This design was run with modified .lib files in place of the original ASAP7 PDK's. Gate delays, capacitances and power were changed (see the excerpt below), so these are not the results of the original ASAP7. The PDK's .lef, .gds and wire RC files are unchanged.

File: src/rtl/irq_pkg.sv
// Shared types and helpers for the irq_pri_ctrl block.
package irq_pkg;

    localparam int unsigned NREQ = 4;
    localparam int unsigned CW   = 2;
    localparam int unsigned TW   = 8;

    typedef enum logic {
        IDLE = 1'b0,
        PRES = 1'b1
    } state_e;

    // Expand a 2-bit line index into its 4-bit one-hot mask.
    function automatic logic [NREQ-1:0] onehot4(input logic [CW-1:0] c);
        logic [NREQ-1:0] r;
        r    = '0;
        r[c] = 1'b1;
        return r;
    endfunction

endpackage

File: src/rtl/irq_pri_ctrl_pri_enc4.sv
// 4->2 priority encoder, bit 3 has highest priority.
module pri_enc4
    import irq_pkg::*;
(
    input  logic [NREQ-1:0] req_i,
    output logic [CW-1:0]   code_o,
    output logic            any_o
);

    // Highest set bit wins; code is 0 when nothing is set.
    always_comb begin
        code_o = 2'd0;
        any_o  = |req_i;
        if (req_i[3])      code_o = 2'd3;
        else if (req_i[2]) code_o = 2'd2;
        else if (req_i[1]) code_o = 2'd1;
        else               code_o = 2'd0;
    end

endmodule

File: src/rtl/irq_pri_ctrl.sv
// Interrupt front end: edge capture, priority encode, valid/ack presentation
// with timeout. Optional feature macro: IRQ_MASK_EN (adds the mask port).
module irq_pri_ctrl
    import irq_pkg::*;
#(
    parameter int unsigned TMO_CYC = 15
) (
    input  logic            clk,
    input  logic            rst,
    input  logic            en,
    input  logic [NREQ-1:0] req,
    input  logic            ack,
`ifdef IRQ_MASK_EN
    input  logic [NREQ-1:0] mask,
`endif
    output logic            valid,
    output logic [CW-1:0]   code,
    output logic [NREQ-1:0] pend,
    output logic            tmo
);

    state_e          state_q;
    logic [NREQ-1:0] req_q;
    logic [NREQ-1:0] pend_q;
    logic [NREQ-1:0] pend_d;
    logic [NREQ-1:0] eligible;
    logic [NREQ-1:0] clr;
    logic [CW-1:0]   code_q;
    logic [CW-1:0]   enc_code;
    logic            enc_any;
    logic            valid_q;
    logic            tmo_q;
    logic [TW-1:0]   timer_q;

    // Masked lines stay pending but do not take part in arbitration.
    always_comb begin
`ifdef IRQ_MASK_EN
        eligible = pend_q & ~mask;
`else
        eligible = pend_q;
`endif
    end

    pri_enc4 u_enc (
        .req_i  (eligible),
        .code_o (enc_code),
        .any_o  (enc_any)
    );

    // Next pending value: clear served line on ack, new rising edges win over the clear.
    always_comb begin
        clr    = '0;
        pend_d = pend_q;
        if (state_q == PRES && en && ack) begin
            clr = onehot4(code_q);
        end
        if (en) begin
            pend_d = (pend_q & ~clr) | (req & ~req_q);
        end
    end

    // Capture registers, presentation FSM and timeout timer.
    always_ff @(posedge clk) begin
        if (rst) begin
            state_q <= IDLE;
            req_q   <= '0;
            pend_q  <= '0;
            code_q  <= '0;
            valid_q <= 1'b0;
            tmo_q   <= 1'b0;
            timer_q <= '0;
        end else begin
            req_q  <= req;
            pend_q <= pend_d;
            tmo_q  <= 1'b0;
            case (state_q)
                IDLE: begin
                    if (en && enc_any) begin
                        code_q  <= enc_code;
                        valid_q <= 1'b1;
                        timer_q <= '0;
                        state_q <= PRES;
                    end
                end
                PRES: begin
                    if (!en || ack) begin
                        valid_q <= 1'b0;
                        state_q <= IDLE;
                    end else if (timer_q == TW'(TMO_CYC - 1)) begin
                        valid_q <= 1'b0;
                        tmo_q   <= 1'b1;
                        state_q <= IDLE;
                    end else begin
                        timer_q <= timer_q + TW'(1);
                    end
                end
                default: begin
                    valid_q <= 1'b0;
                    state_q <= IDLE;
                end
            endcase
        end
    end

    assign valid = valid_q;
    assign code  = code_q;
    assign pend  = pend_q;
    assign tmo   = tmo_q;

endmodule

File: config.mk
export PLATFORM = asap7
export DESIGN_NAME = irq_pri_ctrl
export DESIGN_NICKNAME = d
export VERILOG_FILES = /design/src/rtl/irq_pkg.sv /design/src/rtl/irq_pri_ctrl_pri_enc4.sv /design/src/rtl/irq_pri_ctrl.sv
export SDC_FILE = /design/constraint.sdc
export NUM_CORES = 1
export LEC_CHECK = 0
export BC_NLDM_LIB_FILES = /design/modified/asap7sc7p5t_AO_RVT_FF_nldm_211120.lib /design/modified/asap7sc7p5t_INVBUF_RVT_FF_nldm_220122.lib /design/modified/asap7sc7p5t_OA_RVT_FF_nldm_211120.lib /design/modified/asap7sc7p5t_SIMPLE_RVT_FF_nldm_211120.lib /design/modified/asap7sc7p5t_SEQ_RVT_FF_nldm_220123.lib
export BUFFER_PORTS_ARGS = -buffer_cell BUFx2_ASAP7_75t_R
export CAP_MARGIN = 0
export CORE_MARGIN = 0.5
export CORE_UTILIZATION = 40
export CORNER = BC
export CTS_BUF_LIST = BUFx4_ASAP7_75t_R
export DETAILED_ROUTE_END_ITERATION = 7
export GPL_TIMING_DRIVEN = 0
export PLACE_DENSITY_LB_ADDON = 0.25
export SLEW_MARGIN = 20
export SYNTH_ARGS = -nofsm -noshare
export SYNTH_HDL_FRONTEND = slang
export SYNTH_SLANG_ARGS = --single-unit
File: constraint.sdc
# times in ps, capacitances in fF
create_clock -name clk -period 280 [get_ports clk]
set_input_delay 28 -clock clk [delete_from_list [all_inputs] [get_ports clk]]
set_output_delay 28 -clock clk [all_outputs]
set_load 10 [all_outputs]
File: asap7_excerpts/config.mk
# Some lines of asap7/config.mk
# The design's config.mk overrides what is set with ?=.
export DONT_USE_CELLS          = *x1p*_ASAP7* *xp*_ASAP7*
export DONT_USE_CELLS          += SDF* ICG*
export IO_PLACER_H             ?= M4
export IO_PLACER_V             ?= M5
export PLACE_DENSITY ?= 0.60
export MIN_ROUTING_LAYER       ?= M2
export MIN_CLK_ROUTING_LAYER   ?= M4
export MAX_ROUTING_LAYER       ?= M7
File: asap7_excerpts/tech.lef
# Some lines of asap7/lef/asap7_tech_1x_201209.lef
LAYER M1
  TYPE ROUTING ;
  DIRECTION VERTICAL ;
  PITCH 0.036 ;
  WIDTH 0.018 ;
END M1
LAYER M2
  TYPE ROUTING ;
  DIRECTION HORIZONTAL ;
  WIDTH 0.018 ;
  PITCH 0.045 0.036 ;
END M2
LAYER M3
  TYPE ROUTING ;
  DIRECTION VERTICAL ;
  PITCH 0.036 ;
  WIDTH 0.018 ;
END M3
LAYER M4
  TYPE ROUTING ;
  DIRECTION HORIZONTAL ;
  PITCH 0.048 ;
  WIDTH 0.024 ;
END M4
LAYER M5
  TYPE ROUTING ;
  DIRECTION VERTICAL ;
  PITCH 0.048 ;
  WIDTH 0.024 ;
END M5
LAYER M6
  TYPE ROUTING ;
  DIRECTION HORIZONTAL ;
  PITCH 0.064 ;
  WIDTH 0.032 ;
END M6
LAYER M7
  TYPE ROUTING ;
  DIRECTION VERTICAL ;
  PITCH 0.064 ;
  WIDTH 0.032 ;
  TYPE ROUTING ;
  DIRECTION VERTICAL ;
END M7
# Some lines of asap7/lef/asap7sc7p5t_28_R_1x_220121a.lef
SITE asap7sc7p5t
  CLASS CORE ;
  SIZE 0.054 BY 0.270 ;
END asap7sc7p5t
File: asap7_excerpts/setRC.tcl
# Some lines of asap7/setRC.tcl
# Resistance in kohm and capacitance in fF, per um of wire. Final timing uses extracted values instead.
set_layer_rc -layer M2 -resistance 4.62311E-02 -capacitance 1.84542E-01
set_layer_rc -layer M3 -resistance 3.63251E-02 -capacitance 1.53955E-01
set_layer_rc -layer M4 -resistance 2.03083E-02 -capacitance 1.89434E-01
set_layer_rc -layer M5 -resistance 1.93005E-02 -capacitance 1.71593E-01
set_layer_rc -layer M6 -resistance 1.18619E-02 -capacitance 1.76146E-01
set_layer_rc -layer M7 -resistance 1.25311E-02 -capacitance 1.47030E-01
set_wire_rc -signal -resistance 3.23151E-02 -capacitance 1.73323E-01
set_wire_rc -clock -resistance 5.13971E-02 -capacitance 1.44549E-01
File: asap7_excerpts/modified/cells.lib
/* modified .lib (not the original values) */
/* Excerpt of the modified library that the flow read. Cells: for some kinds of gate, the type with
   the most instances after synthesis (run 1). It also covers part of the worst setup path after
   synthesis (run 1). Delay tables are given for some arcs of that path, cut to the rows and columns
   near its slews and loads. The other tables are samples, cut to their first index points. Units
   and nominal conditions, the same in each file, are given once. Other cells, attributes and tables
   are omitted. */
/* /design/modified/asap7sc7p5t_AO_RVT_FF_nldm_211120.lib (modified) */
library (asap7sc7p5t_AO_RVT_FF_nldm_211120) {
  delay_model : table_lookup;
  capacitive_load_unit (1,ff);
  leakage_power_unit : "1pW";
  time_unit : "1ps";
  voltage_unit : "1V";
  input_threshold_pct_fall : 50;
  input_threshold_pct_rise : 50;
  nom_voltage : 0.77;
  output_threshold_pct_fall : 50;
  output_threshold_pct_rise : 50;
  slew_lower_threshold_pct_fall : 10;
  slew_lower_threshold_pct_rise : 10;
  slew_upper_threshold_pct_fall : 90;
  slew_upper_threshold_pct_rise : 90;
  lu_table_template (delay_template_7x7_x1) {
    variable_1 : input_net_transition;
    variable_2 : total_output_net_capacitance;
  }
  cell (AO221x1_ASAP7_75t_R) {
    area : 0.1458;
    leakage_power () {
      value : 48.9095;
    }
    pin (Y) {
      direction : output;
      function : "(A1 * A2) + (B1 * B2) + (C)";
      timing () {
        related_pin : "A1";
        timing_sense : positive_unate;
        timing_type : combinational;
        cell_rise (delay_template_7x7_x1) {
          index_1 ("5, 10, 20");
          index_2 ("0.72, 1.44, 2.88");
          values ( \
            "17.7069, 19.9793, 23.8842", \
            "18.8975, 21.1728, 25.0894", \
            "21.5975, 23.864, 27.7673" \
          );
        }
      }
    }
    pin (A1) {
      direction : input;
      capacitance : 0.760377;
      rise_capacitance : 0.749476;
      fall_capacitance : 0.760377;
    }
    pin (A2) {
      direction : input;
      capacitance : 0.710807;
      rise_capacitance : 0.706684;
      fall_capacitance : 0.710807;
    }
    pin (B1) {
      direction : input;
      capacitance : 0.827131;
      rise_capacitance : 0.82711;
      fall_capacitance : 0.827131;
    }
    pin (B2) {
      direction : input;
      capacitance : 0.7795;
      rise_capacitance : 0.7795;
      fall_capacitance : 0.772141;
    }
    pin (C) {
      direction : input;
      capacitance : 0.774897;
      rise_capacitance : 0.763698;
      fall_capacitance : 0.774897;
    }
  }
}
/* /design/modified/asap7sc7p5t_INVBUF_RVT_FF_nldm_220122.lib (modified) */
library (asap7sc7p5t_INVBUF_RVT_FF_nldm_211120) {
  lu_table_template (delay_template_7x7_x1) {
    variable_1 : input_net_transition;
    variable_2 : total_output_net_capacitance;
  }
  power_lut_template (power_template_7x7_x1) {
    variable_1 : input_transition_time;
    variable_2 : total_output_net_capacitance;
  }
  cell (BUFx2_ASAP7_75t_R) {
    area : 0.0729;
    leakage_power () {
      value : 73.062;
    }
    pin (Y) {
      direction : output;
      function : "A";
      timing () {
        related_pin : "A";
        timing_sense : positive_unate;
        timing_type : combinational;
        cell_rise (delay_template_7x7_x1) {
          index_1 ("5, 10, 20");
          index_2 ("1.44, 2.88, 5.76");
          values ( \
            "15.2713, 18.0235, 22.9038", \
            "17.1062, 19.8515, 24.7347", \
            "20.3582, 23.0862, 27.9571" \
          );
        }
      }
    }
    pin (A) {
      direction : input;
      capacitance : 0.738614;
      rise_capacitance : 0.738614;
      fall_capacitance : 0.738184;
    }
  }
  cell (INVx1_ASAP7_75t_R) {
    area : 0.04374;
    leakage_power () {
      value : 12.7203;
    }
    pin (Y) {
      direction : output;
      function : "!A";
      timing () {
        related_pin : "A";
        timing_sense : negative_unate;
        timing_type : combinational;
        cell_rise (delay_template_7x7_x1) {
          index_1 ("5, 10");
          index_2 ("0.72, 1.44, 2.88");
          values ( \
            "4.99362, 6.89237, 10.6104", \
            "6.41468, 8.50924, 12.2106" \
          );
        }
      }
      internal_power () {
        related_pin : "A";
        rise_power (power_template_7x7_x1) {
          index_1 ("5, 10, 20");
          index_2 ("0.72, 1.44, 2.88");
          values ( \
            "0.0921073, 0.094862, 0.0971223", \
            "0.0886835, 0.0903414, 0.0920193", \
            "0.0898794, 0.0905272, 0.0910677" \
          );
        }
      }
    }
    pin (A) {
      direction : input;
      capacitance : 0.991388;
      rise_capacitance : 0.991333;
      fall_capacitance : 0.991388;
    }
  }
}
/* /design/modified/asap7sc7p5t_OA_RVT_FF_nldm_211120.lib (modified) */
library (asap7sc7p5t_OA_RVT_FF_nldm_211120) {
  lu_table_template (delay_template_7x7_x1) {
    variable_1 : input_net_transition;
    variable_2 : total_output_net_capacitance;
  }
  cell (OA21x2_ASAP7_75t_R) {
    area : 0.10206;
    leakage_power () {
      value : 73.4037;
    }
    pin (Y) {
      direction : output;
      function : "(A1 * B) + (A2 * B)";
      timing () {
        related_pin : "A1";
        timing_sense : positive_unate;
        timing_type : combinational;
        cell_rise (delay_template_7x7_x1) {
          index_1 ("5, 10, 20");
          index_2 ("1.44, 2.88, 5.76");
          values ( \
            "17.2003, 19.9833, 24.7503", \
            "18.8075, 21.5912, 26.3545", \
            "21.8889, 24.6439, 29.3975" \
          );
        }
      }
    }
    pin (A1) {
      direction : input;
      capacitance : 0.766763;
      rise_capacitance : 0.756549;
      fall_capacitance : 0.766763;
    }
    pin (A2) {
      direction : input;
      capacitance : 0.804128;
      rise_capacitance : 0.804128;
      fall_capacitance : 0.804042;
    }
    pin (B) {
      direction : input;
      capacitance : 0.789038;
      rise_capacitance : 0.789038;
      fall_capacitance : 0.780272;
    }
  }
}
/* /design/modified/asap7sc7p5t_SIMPLE_RVT_FF_nldm_211120.lib (modified) */
library (asap7sc7p5t_SIMPLE_RVT_FF_nldm_250407) {
  lu_table_template (delay_template_7x7) {
    variable_1 : input_net_transition;
    variable_2 : total_output_net_capacitance;
  }
  power_lut_template (power_template_7x7) {
    variable_1 : input_transition_time;
    variable_2 : total_output_net_capacitance;
  }
  cell (AND2x2_ASAP7_75t_R) {
    area : 0.08748;
    cell_leakage_power : 34.728;
    leakage_power () {
      value : 34.728;
    }
    pin (Y) {
      direction : output;
      function : "(A * B)";
      internal_power () {
        related_pin : "B";
        rise_power (power_template_7x7) {
          index_1 ("5, 10, 20");
          index_2 ("1.44, 2.88");
          values ( \
            "0.421556, 0.435633", \
            "0.415182, 0.427487", \
            "0.40716, 0.414771" \
          );
        }
      }
    }
    pin (A) {
      direction : input;
      capacitance : 0.672977;
      rise_capacitance : 0.672977;
      fall_capacitance : 0.659541;
    }
    pin (B) {
      direction : input;
      capacitance : 0.686643;
      rise_capacitance : 0.685605;
      fall_capacitance : 0.686643;
    }
  }
  cell (AND2x4_ASAP7_75t_R) {
    area : 0.1458;
    pin (Y) {
      direction : output;
      function : "(A * B)";
      timing () {
        related_pin : "B";
        timing_sense : positive_unate;
        timing_type : combinational;
        cell_rise (delay_template_7x7) {
          index_1 ("10, 20, 40");
          index_2 ("2.88, 5.76, 11.52");
          values ( \
            "16.5917, 19.2583, 23.876", \
            "19.3504, 22.0327, 26.6489", \
            "22.9361, 25.6558, 30.3534" \
          );
        }
      }
    }
    pin (A) {
      direction : input;
      capacitance : 1.34267;
      rise_capacitance : 1.34267;
      fall_capacitance : 1.31576;
    }
    pin (B) {
      direction : input;
      capacitance : 1.29389;
      rise_capacitance : 1.29159;
      fall_capacitance : 1.29389;
    }
  }
  cell (NAND2x1_ASAP7_75t_R) {
    area : 0.08748;
    cell_leakage_power : 32.13;
    leakage_power () {
      value : 32.13;
    }
    pin (Y) {
      direction : output;
      function : "(!A) + (!B)";
      timing () {
        related_pin : "A";
        timing_sense : negative_unate;
        timing_type : combinational;
        cell_rise (delay_template_7x7) {
          index_1 ("5, 10, 20");
          index_2 ("0.72, 1.44");
          values ( \
            "11.6324, 14.6358", \
            "14.091, 17.1123", \
            "18.4414, 22.0363" \
          );
        }
      }
    }
    pin (A) {
      direction : input;
      capacitance : 1.07898;
      rise_capacitance : 1.07898;
      fall_capacitance : 1.04531;
    }
    pin (B) {
      direction : input;
      capacitance : 1.08055;
      rise_capacitance : 1.07894;
      fall_capacitance : 1.08055;
    }
  }
  cell (NOR2x1_ASAP7_75t_R) {
    area : 0.08748;
    cell_leakage_power : 26.1476;
    leakage_power () {
      value : 26.1476;
    }
    pin (Y) {
      direction : output;
      function : "(!A * !B)";
      timing () {
        related_pin : "A";
        timing_sense : negative_unate;
        timing_type : combinational;
        cell_rise (delay_template_7x7) {
          index_1 ("5, 10, 20");
          index_2 ("0.72, 1.44");
          values ( \
            "9.74749, 12.4614", \
            "11.4984, 14.2988", \
            "13.754, 17.093" \
          );
        }
      }
    }
    pin (A) {
      direction : input;
      capacitance : 1.3618;
      rise_capacitance : 1.31594;
      fall_capacitance : 1.3618;
    }
    pin (B) {
      direction : input;
      capacitance : 1.38024;
      rise_capacitance : 1.38024;
      fall_capacitance : 1.37779;
    }
  }
  cell (OR5x1_ASAP7_75t_R) {
    area : 0.11664;
    cell_leakage_power : 24.2007;
    leakage_power () {
      value : 24.2007;
    }
    pin (Y) {
      direction : output;
      function : "(A) + (B) + (C) + (D) + (E)";
      timing () {
        related_pin : "B";
        timing_sense : positive_unate;
        timing_type : combinational;
        cell_fall (delay_template_7x7) {
          index_1 ("40, 80");
          index_2 ("1.44, 2.88, 5.76");
          values ( \
            "35.261, 40.0799, 48.0184", \
            "41.1186, 46.0719, 54.1807" \
          );
        }
      }
      timing () {
        related_pin : "E";
        timing_sense : positive_unate;
        timing_type : combinational;
        cell_fall (delay_template_7x7) {
          index_1 ("20, 40");
          index_2 ("1.44, 2.88, 5.76, 11.52");
          values ( \
            "34.3802, 39.1747, 47.0627, 60.7645", \
            "36.6053, 41.4046, 49.3221, 63.0312" \
          );
        }
      }
    }
    pin (A) {
      direction : input;
      capacitance : 0.794276;
      rise_capacitance : 0.794276;
      fall_capacitance : 0.79161;
    }
    pin (B) {
      direction : input;
      capacitance : 0.731469;
      rise_capacitance : 0.715518;
      fall_capacitance : 0.731469;
    }
    pin (C) {
      direction : input;
      capacitance : 0.728664;
      rise_capacitance : 0.711938;
      fall_capacitance : 0.728664;
    }
    pin (D) {
      direction : input;
      capacitance : 0.729232;
      rise_capacitance : 0.711207;
      fall_capacitance : 0.729232;
    }
    pin (E) {
      direction : input;
      capacitance : 0.786309;
      rise_capacitance : 0.767136;
      fall_capacitance : 0.786309;
    }
  }
  cell (XOR2x2_ASAP7_75t_R) {
    area : 0.16038;
    cell_leakage_power : 127.753;
    leakage_power () {
      value : 127.753;
    }
    pin (Y) {
      direction : output;
      function : "(A * !B) + (!A * B)";
      timing () {
        related_pin : "B";
        timing_sense : non_unate;
        timing_type : combinational;
        cell_rise (delay_template_7x7) {
          index_1 ("20, 40");
          index_2 ("1.44, 2.88");
          values ( \
            "36.0074, 39.3391", \
            "41.632, 44.9489" \
          );
        }
      }
    }
    pin (A) {
      direction : input;
      capacitance : 1.10537;
      rise_capacitance : 1.01978;
      fall_capacitance : 1.10537;
    }
    pin (B) {
      direction : input;
      capacitance : 1.20073;
      rise_capacitance : 1.20073;
      fall_capacitance : 1.19347;
    }
  }
}
/* /design/modified/asap7sc7p5t_SEQ_RVT_FF_nldm_220123.lib (modified) */
library (asap7sc7p5t_SEQ_RVT_FF_nldm_220123) {
  lu_table_template (delay_template_7x7) {
    variable_1 : input_net_transition;
    variable_2 : total_output_net_capacitance;
  }
  power_lut_template (passive_power_template_7x1) {
    variable_1 : input_transition_time;
  }
  cell (DFFHQNx1_ASAP7_75t_R) {
    area : 0.2916;
    leakage_power () {
      value : 102.475;
    }
    pin (QN) {
      direction : output;
      function : "IQN";
      timing () {
        related_pin : "CLK";
        timing_sense : non_unate;
        timing_type : rising_edge;
        cell_fall (delay_template_7x7) {
          index_1 ("5, 10");
          index_2 ("5.76, 11.52");
          values ( \
            "71.6042, 92.5884", \
            "73.7747, 94.738" \
          );
        }
      }
    }
    pin (CLK) {
      direction : input;
      capacitance : 0.53245;
      rise_capacitance : 0.527798;
      fall_capacitance : 0.53245;
      internal_power () {
        when : "(!D * !QN)";
        fall_power (passive_power_template_7x1) {
          index_1 ("5, 10, 20");
          values ( \
            "0.430663, 0.427187, 0.424093" \
          );
        }
      }
    }
    pin (D) {
      direction : input;
      capacitance : 0.633777;
      rise_capacitance : 0.633777;
      fall_capacitance : 0.631641;
    }
    ff (IQN,IQNN) {
      clocked_on : "CLK";
      next_state : "!D";
    }
  }
}
The following results are with the modified .lib, not the original.
Cells and area after synthesis (run 1), for the excerpt's cell types.
Cells by type: DFFHQNx1 (number 21, total area 6.124 um2); INVx1 (number 20, total area 0.875 um2); AND2x2 (number 11, total area 0.962 um2); NOR2x1 (number 10, total area 0.875 um2); OR5x1 (number 5, total area 0.583 um2); OA21x2 (number 5, total area 0.510 um2); AO221x1 (number 3, total area 0.437 um2); NAND2x1 (number 3, total area 0.262 um2); BUFx2 (number 3, total area 0.219 um2); XOR2x2 (number 2, total area 0.321 um2); AND2x4 (number 1, total area 0.146 um2); types not in the excerpt (15) (number 41, total area 4.374 um2); total (number 125, total area 15.688 um2).

Worst setup path after synthesis (run 1), arc by arc. No wires, ideal clock.

Path type: reg-to-reg. Launch clock arrival: 0.0 ps.

Arc by arc: DFFHQNx1 (timing arc CLK->QN, edges rise->fall, input transition 0.0 ps, load capacitance 6.18 fF, arc delay 71.0 ps, arrival at the output 71.0 ps); OR5x1 (timing arc B->Y, edges fall->fall, input transition 57.0 ps, load capacitance 2.92 fF, arc delay 42.7 ps, arrival at the output 113.7 ps); OR5x1 (timing arc E->Y, edges fall->fall, input transition 21.9 ps, load capacitance 3.45 fF, arc delay 41.0 ps, arrival at the output 154.7 ps); XOR2x2 (timing arc B->Y, edges fall->rise, input transition 23.8 ps, load capacitance 1.29 fF, arc delay 36.7 ps, arrival at the output 191.4 ps); AND2x4 (timing arc B->Y, edges rise->rise, input transition 11.8 ps, load capacitance 0.63 fF, arc delay 15.0 ps, arrival at the output 206.4 ps).

Arrival: 206.4 ps. Data required time: 258.8 ps. Slack: 52.4 ps.

The following results are with the modified .lib, not the original.
==> metrics, run 1 <==
global route total overflow=0; final setup violating endpoints=0; FF-to-FF End=timer_q[6]; Peak VDD IR=2.522 mV; period utilization=83.50%; fraction of registers with async set/reset=0%; crit path capture=timer_q[6]; largest buffer count on any clock path=2; total number of H-tree levels=1; wire length on M2=110 um; max incr delay on CP=83 ps; CORE AREA=38.56 um^2; TritonCTS Buffers=3; CP Capture Type=register; Final Total Pwr=181.7 uW; Critical Path AT=273 ps; pre-CTS WS=44.14 ps; syn nets=133; min cycle time layout=233.8 ps; Seq. cell area=6.124 um^2; die height=7.262 um; Max Fanout on Critical Path=7; Post-Syn Area=15.69 um^2; Layout Nets=156; 1st-iter DRT viols=18; M3 wire length=134 um; multi-input logic area=8.150 um^2; post-synthesis sequential area ratio=39.03%; Post-DP HPWL=201.6 um; first-pass GRT wire length=465 um; Final Cell Area=18.72 um^2; fmax=4277 MHz; Mean Syn Cell Area=0.1255 um^2; Rows=23; Slowest cell on crit path=DFFHQNx1; Diodes inserted=0; R2R Setup Slk=46 ps; Post-DP Area=18.05 um^2; WL M4=14 um; Area Growth Syn to Fin=19.33%; final wirelength=267 um; fillers=214; CP Cell Sequence=OR5x1, OR5x1, XOR2x2, AND2x4; clk_skew=3.180 ps; Reg2Reg Launch Point=timer_q[1]; largest net degree at the start of global routing=14; Final Hold Fails=0; First-pass DRT Iterations=2; clk sinks=21; die width=7.262 um; most used cell, CP=OR5x1; Distinct cells, synth=26; DR vias=1,141; most frequent cells in the layout=BUFx2, DFFHQNx1, INVx1; worst skew pair latency=49 ps; Clk pin slew, worst setup/hold paths=24 ps; worst r2r path cells=4; Fin Hold WS=2.431 ps; status=complete, no violations; Starting Density=40.68%; CTS tree=done; Post-CTS Setup Repair Bufs=0; Slew HR=77.58%; slack of the critical path=46.20 ps; Worst EP required=319 ps; Setup CP Type=register to register; Final Slew Violations=0; RSZ-0062 raised after global routing=false; crit path launch type=register; Seq cells post-synth=21; vias in the first global route=1,154; Avg WL per Cell=1.383 um; Synth Instances=125; worst hold-check path type=primary input to register; Most used DFF post-synth=DFFHQNx1; Port-buffer cells=14; Synth warnings=1; GRT Util Overall=7.154%; Worst Max-Slew Pin Slew=71.74 ps; CP Launch Point=timer_q[1]; number of vias per cell=5.912; P_leak=6.640 nW; root buffer cell=BUFx4; gpl congestion=0.4954; Inst Count DP=185; fin cells=193; DRC Markers=0; Top-Level Pins=16; fraction of layout cells with a size suffix above 1=36.73%; pwr dens=9706 nW/um^2; Hold Crit Depth=3; final setup TNS=0 ps; Max Cap Violations=0; die area=52.74 um^2; Util after Layout=48.54%; antenna viol nets, final=0
cells in the mapped netlist, types with 2 or more instances:
| master | instances | area share [%] |
|---|---|---|
| DFFHQNx1 | 21 | 39 |
| INVx1 | 20 | 5.6 |
| AND2x2 | 11 | 6.1 |
| AND3x1 | 10 | 5.6 |
| NOR2x1 | 10 | 5.6 |
| AND4x1 | 5 | 3.3 |
| OA21x2 | 5 | 3.3 |
| OR5x1 | 5 | 3.7 |
| OA211x2 | 4 | 3.0 |
| OR4x1 | 4 | 2.6 |
| AO221x1 | 3 | 2.8 |
| BUFx2 | 3 | 1.4 |
| NAND2x1 | 3 | 1.7 |
| OR3x1 | 3 | 1.7 |
| AO32x1 | 2 | 1.5 |
| AOI211x1 | 2 | 2.2 |
| AOI21x1 | 2 | 1.5 |
| BUFx3 | 2 | 1.1 |
| OR2x2 | 2 | 1.1 |
| XOR2x2 | 2 | 2.0 |
power by group:
group | total, mW | internal, mW | switching, mW
Sequential | 0.0748 | 0.0698 | 0.00505
Clock | 0.0604 | 0.0198 | 0.0406
Combinational | 0.0465 | 0.0138 | 0.0327
repair_timing:
item,4_1_cts,5_1_grt
hold buffers,4,0
hold endpoints to repair,4,0
gates resized for setup,0,0
endpoints found under the setup margin,0,0
kinds of logic after synthesis:
logic type	synth area share (%)
flip-flops	39.03
AO/OA/AOI/OAI	16.91
AND/OR/NAND/NOR	32.99
XOR/XNOR	2.045
buffers and inverters	9.015
layout make-up:
class                   count  area share, %
plain buffers               6          2.882
multi-input cells          78          43.54
clock buffers               3          1.636
repair buffers             18          7.009
inverters                  20          4.673
flip-flops and latches     21          32.71
clock inverters             1         0.3894
well taps                  46          7.165
critical path: cells and delay by family (launching register included):
kind | cells | cell delay [ps]
flip-flops | 1 | 83
AND/OR/NAND/NOR | 3 | 102
XOR/XNOR | 1 | 37
worst min-delay path by stage:
stage,startpoint,to,slack [ps]
after floorplan,req[2],req_q[2],27
after global placement,req[2],req_q[2],43
after detailed placement,req[2],req_q[2],44
after CTS,req[2],req_q[2],2
after global routing,req[2],req_q[2],2
final,req[2],req_q[2],2
per-layer routing:
metal,vias to the layer above,global-route usage (%),part of all wire [%]
M7,-,0,0
M5,0,2.528,3.0
M1,479,-,-
M4,13,1.561,5.2
M6,0,0,0
M2,603,15.77,41
M3,46,14.82,50
sequential cells by signal, summed over array words and instances, names as in the netlist:
register / count
code: 2
pend: 4
req_q: 4
state_q: 1
timer_q: 8
tmo: 1
valid: 1
Power figures use the tool's default switching activity.
==> inputs of run 2 (changes only) <==
==> constraint.sdc (replaced) <==
# times in ps, capacitances in fF
create_clock -name clk -period 215 [get_ports clk]
set_input_delay 21.5 -clock clk [delete_from_list [all_inputs] [get_ports clk]]
set_output_delay 21.5 -clock clk [all_outputs]
set_load 10 [all_outputs]
The following results are with the modified .lib, not the original.
==> metrics, run 2 (synthesis gave the netlist of run 1 again) <==
Top-Level Pins=16; Resized cells post-CTS=0; status=complete, no violations; Layout Nets=167; CP Capture Type=register; Clock power frac=32.5%; multi-input logic area=8.150 um^2; Diodes inserted=0; RSZ-0062 raised after global routing=true; clk_skew=2.695 ps; Inst Count DP=185; Final Cell Area=19.70 um^2; die height=7.262 um; number of vias per cell=5.887; vias in the first global route=1,192; total number of H-tree levels=1; first-pass GRT wire length=494 um; Power Internal=135.4 uW; DR vias=1,201; die area=52.74 um^2; Slew HR=81.18%; fillers=200; Clk pin slew, worst setup/hold paths=22 ps; final wirelength=287 um; switch share=42.92%; Seq. cell area=6.153 um^2; GRT Util Overall=7.649%; TritonCTS Buffers=3; Final Hold Fails=0; Comb power frac=26.5%; crit path launch type=register; worst hold-check path type=primary input to register; Worst Max-Slew Pin Slew=60.21 ps; Port-buffer cells=14; largest buffer count on any clock path=2; clk sinks=21; Max Fanout on Critical Path=7; First-pass DRT Iterations=2; DRC Markers=0; Rows=23; sequential group share of total power=41.1%; Post-DP HPWL=206.2 um; Avg WL per Cell=1.407 um; gpl congestion=0.4766; pwr dens=12,040 nW/um^2; Post-DP Area=18.08 um^2; root buffer cell=BUFx4; antenna viol nets, final=0; Max Cap Violations=0; most frequent cells in the layout=BUFx2, INVx1, DFFHQNx1; P_leak=7.875 nW; fraction of layout cells with a size suffix above 1=42.41%; Worst EP required=257 ps; Final Slew Violations=0; min cycle time layout=214.8 ps; Setup CP Type=register to register; fmax=4655 MHz; CTS tree=done; final setup violating endpoints=0; die width=7.262 um; Peak VDD IR=3.329 mV; fin cells=204; final setup TNS=0 ps; Area Growth Syn to Fin=25.56%; M3 wire length=140 um; switching pwr=101.8 uW; period utilization=99.91%; Util after Layout=51.08%; Starting Density=40.68%; worst skew pair latency=49 ps; Biggest register=timer_q; largest net degree at the start of global routing=13; CORE AREA=38.56 um^2; most common cell after layout, fill and taps aside=BUFx2; wire length on M2=123 um; Critical Path AT=256 ps; global route total overflow=0; Largest register FFs=8; WL M4=17 um; max layer used=M5; 1st-iter DRT viols=61
==> run 2: cell count changes in the layout (fill, tap and decap cells not counted) <==
cell      change
BUFx3         +6
BUFx6f        +1
DFFHQNx1      -2
INVx2         +1
DFFHQNx2      +2
INVx3         -1
BUFx2         +4
==> run 2: area by class of cell <==
class / instances / area share (%)
plain buffers: 6 / 2.739
clock buffers: 3 / 1.554
clock inverters: 1 / 0.2961
inverters: 20 / 4.441
multi-input cells: 78 / 41.38
flip-flops and latches: 21 / 31.24
well taps: 46 / 6.810
repair buffers: 29 / 11.55
==> run 2: worst paths after layout <==
path / from / end / slack (ps) / cells after the start
min reg2reg: req_q[3] / pend[3] / 63 / 2
min: rst / timer_q[3] / 4 / 4
max reg2reg: timer_q[3] / timer_q[6] / 0.2 / 5
max: timer_q[3] / timer_q[6] / 0.2 / 5
==> run 2: per-stage QoR <==
stage	worst slack, ps	total power, mW	hold slack [ps]
floorplan	-7.735	0.1489	20.81
global placement	-13.23	0.1599	36.82
detailed placement	-12.69	0.1601	37.04
CTS	0.8031	0.2374	3.530
global route	-2.764	0.2439	5.230
finish	0.1980	0.2372	4.230
==> run 2: critical path, stage by stage, from the launching register on <==
cell and delay [ps]:
DFFHQNx1 59, BUFx6f 24, OR5x1 33, OR5x1 39
XOR2x2 36, AND2x4 15
==> run 2: per-layer routing <==
layer,up-vias,track usage [%]
M2,636,16.94
M3,52,15.91
M5,0,2.354
M1,501,-
M6,0,0
M7,-,0
M4,12,1.808
==> run 2: repair_timing <==
item | in CTS | in global routing
gates cloned | 0 | 0
pin swaps | 1 | 0
hold endpoints to repair | 8 | 0
setup endpoints to repair | 2 | 1
hold buffers | 8 | 0
setup buffers | 7 | 0
==> run 2: power groups by stage <==
stage | sequential, mW | combinational [mW] | clock [mW]
finish | 0.0974 | 0.0628 | 0.0770
floorplan | 0.100 | 0.0487 | 0
detailed placement | 0.101 | 0.0593 | 0
global route | 0.0977 | 0.0652 | 0.0810
CTS | 0.0974 | 0.0628 | 0.0772
global placement | 0.101 | 0.0591 | 0
==> inputs of run 3 (changes only) <==
--- a/config.mk
+++ b/config.mk
@@ -18,4 +18,6 @@
 export SLEW_MARGIN = 20
 export SYNTH_ARGS = -nofsm -noshare
 export SYNTH_HDL_FRONTEND = slang
+export SYNTH_HIERARCHICAL = 1
+export SYNTH_MINIMUM_KEEP_SIZE = 0
 export SYNTH_SLANG_ARGS = --single-unit
The following results are with the modified .lib, not the original.
==> metrics, run 3 <==
status=complete, no violations; slack of the critical path=0.7880 ps; most common cell after layout, fill and taps aside=BUFx2; die area=58.34 um^2; Inst Count DP=202; CORE AREA=42.69 um^2; vias in the first global route=1,276; Mean Syn Cell Area=0.1259 um^2; dominant cells by area after synthesis=DFFHQNx1, NOR3x1, NOR2x1; Diodes inserted=0; FF-to-FF End=timer_q[2]; Seq cells post-synth=21; fraction of registers with async set/reset=0%; die width=7.638 um; largest buffer count on any clock path=2; syn nets=148; Final Total Pwr=241.1 uW; Starting Density=41.29%; TritonCTS Buffers=3; First-pass DRT Iterations=2; Critical Path AT=254 ps; Rows=24; Clk pin slew, worst setup/hold paths=22 ps; DRC Markers=0; Area Growth Syn to Fin=26.22%; worst skew pair latency=49 ps; fmax=4668 MHz; GRT Util Overall=7.407%; Final Slew Violations=0; total number of H-tree levels=1; die height=7.638 um; DR vias=1,361; Most used DFF post-synth=DFFHQNx1; Setup CP Type=register to register; Final Hold Fails=0; min cycle time layout=214.2 ps; crit path capture=timer_q[2]; Fin Hold WS=5.570 ps; CP Launch Point=pend[2]; P_leak=9.410 nW; Hold Crit Depth=4; Post-Syn Area=17.63 um^2; root buffer cell=BUFx4; number of vias per cell=6.049; Peak VDD IR=3.050 mV; R2R Setup Slk=0.8 ps; Max Cap Violations=0; Avg WL per Cell=1.444 um; first-pass GRT wire length=541 um; Worst EP required=255 ps; count leader, synth=INVx1; M3 wire length=167 um; crit path launch type=register; clk_skew=2.458 ps; Synth warnings=33; most frequent cells in the layout=BUFx2, INVx1, DFFHQNx1; Top-Level Pins=16; Layout Nets=186; 1st-iter DRT viols=10; pwr dens=10,840 nW/um^2; CP Capture Type=register; Reg2Reg Launch Point=pend[2]; final wirelength=325 um; Slew HR=81.67%; Yosys top cell area share=34.74%; global route total overflow=0; Synth Instances=140; final setup violating endpoints=0; Synth area leader=DFFHQNx1; Final Cell Area=22.25 um^2; Post-DP HPWL=225.1 um; synth cell count leaders=INVx1, DFFHQNx1, NOR2x1; Biggest register=timer_q; Largest register FFs=8; Post-DP Area=20.19 um^2; wire length on M2=131 um; fin cells=225; fraction of layout cells with a size suffix above 1=42.94%; gpl congestion=0.4849; pre-CTS WS=-18.64 ps; period utilization=99.63%; RSZ-0062 raised after global routing=true; Distinct cells, synth=29; worst r2r path cells=7; largest net degree at the start of global routing=13; WL M4=18 um; Worst Max-Slew Pin Slew=58.64 ps; worst hold-check path type=primary input to register; post-synthesis sequential area ratio=34.74%; clk sinks=21; Port-buffer cells=14; Max Fanout on Critical Path=5; antenna viol nets, final=0; CTS tree=done
-- run 3: cell types whose count changed in the layout (fill, tap and decap cells not counted), moves of 4 or more --
cell / change
AND3x1: -8
BUFx3: +5
NOR3x1: +9
OA211x2: +4
OR3x1: +6
OR5x1: -4
-- run 3: metal layers --
metal	global-route usage [%]	part of all wire, %	up-vias
M1	-	-	555
M2	17.10	40	731
M3	15.08	51	61
M4	1.656	5.5	14
M5	1.890	2.2	0
M6	0	0	0
M7	0	0	-
-- run 3: critical path: stages, from the launching register on --
cell	delay, ps
DFFHQNx1	67
INVx2	11
OR2x6	19
OR3x2	21
AND2x4	21
NAND2x2	20
OA21x2	25
AO221x1	20
-- run 3: layout make-up --
type                       instances  area [um^2]
fill                             230        20.44
multi-input combinational         89        9.783
sequential                        21        6.167
timing repair buffer              32        2.537
tap                               48        1.400
buffer                             9        1.021
inverter                          22       0.9769
clock buffer                       3       0.3062
clock inverter                     1      0.05832
-- run 3: worst min-delay path by stage --
| stage | from | end | slack [ps] |
|---|---|---|---|
| after floorplan | req[3] | req_q[3] | 21 |
| after global placement | req[3] | req_q[3] | 37 |
| after detailed placement | req[3] | req_q[3] | 37 |
| after CTS | en | pend[0] | 5 |
| after global routing | en | pend[0] | 6 |
| final | en | pend[0] | 6 |
-- run 3: repair_timing --
item / 4_1_cts / 5_1_grt
resized for setup: 3 / 1
setup buffers: 6 / 4
gates cloned: 1 / 0
hold buffers: 8 / 0
pin swaps: 1 / 1
hold endpoints to repair: 8 / 0
endpoints found under the setup margin: 8 / 8
-- run 3: cells by family (layout without fill, tap and decap cells) --
| kind of cell | count (synthesis) | after routing | share of synthesized area [%] |
|---|---|---|---|
| AOI/OAI and AO/OA | 26 | 26 | 17.87 |
| buffers and inverters | 31 | 67 | 11.25 |
| DFF | 21 | 21 | 34.74 |
| and+or+nand+nor | 62 | 63 | 36.15 |
-- run 3: report_power, final --
part           leakage [nW]  total (mW)  switching [mW]  internal, mW
clock                 0.205      0.0773          0.0521        0.0252
sequential             2.42      0.0955         0.00463        0.0908
combinational          6.79      0.0683          0.0469        0.0214
-- run 3: per-stage QoR --
| stage | util (%) | TNS, ps |
|---|---|---|
| after floorplan | - | -225.1 |
| after global placement | 47.30 | -120.0 |
| after detailed placement | 47.30 | -124.1 |
| after CTS | 51.16 | 0 |
| after global routing | 52.12 | -14.90 |
| final | 52.12 | 0 |
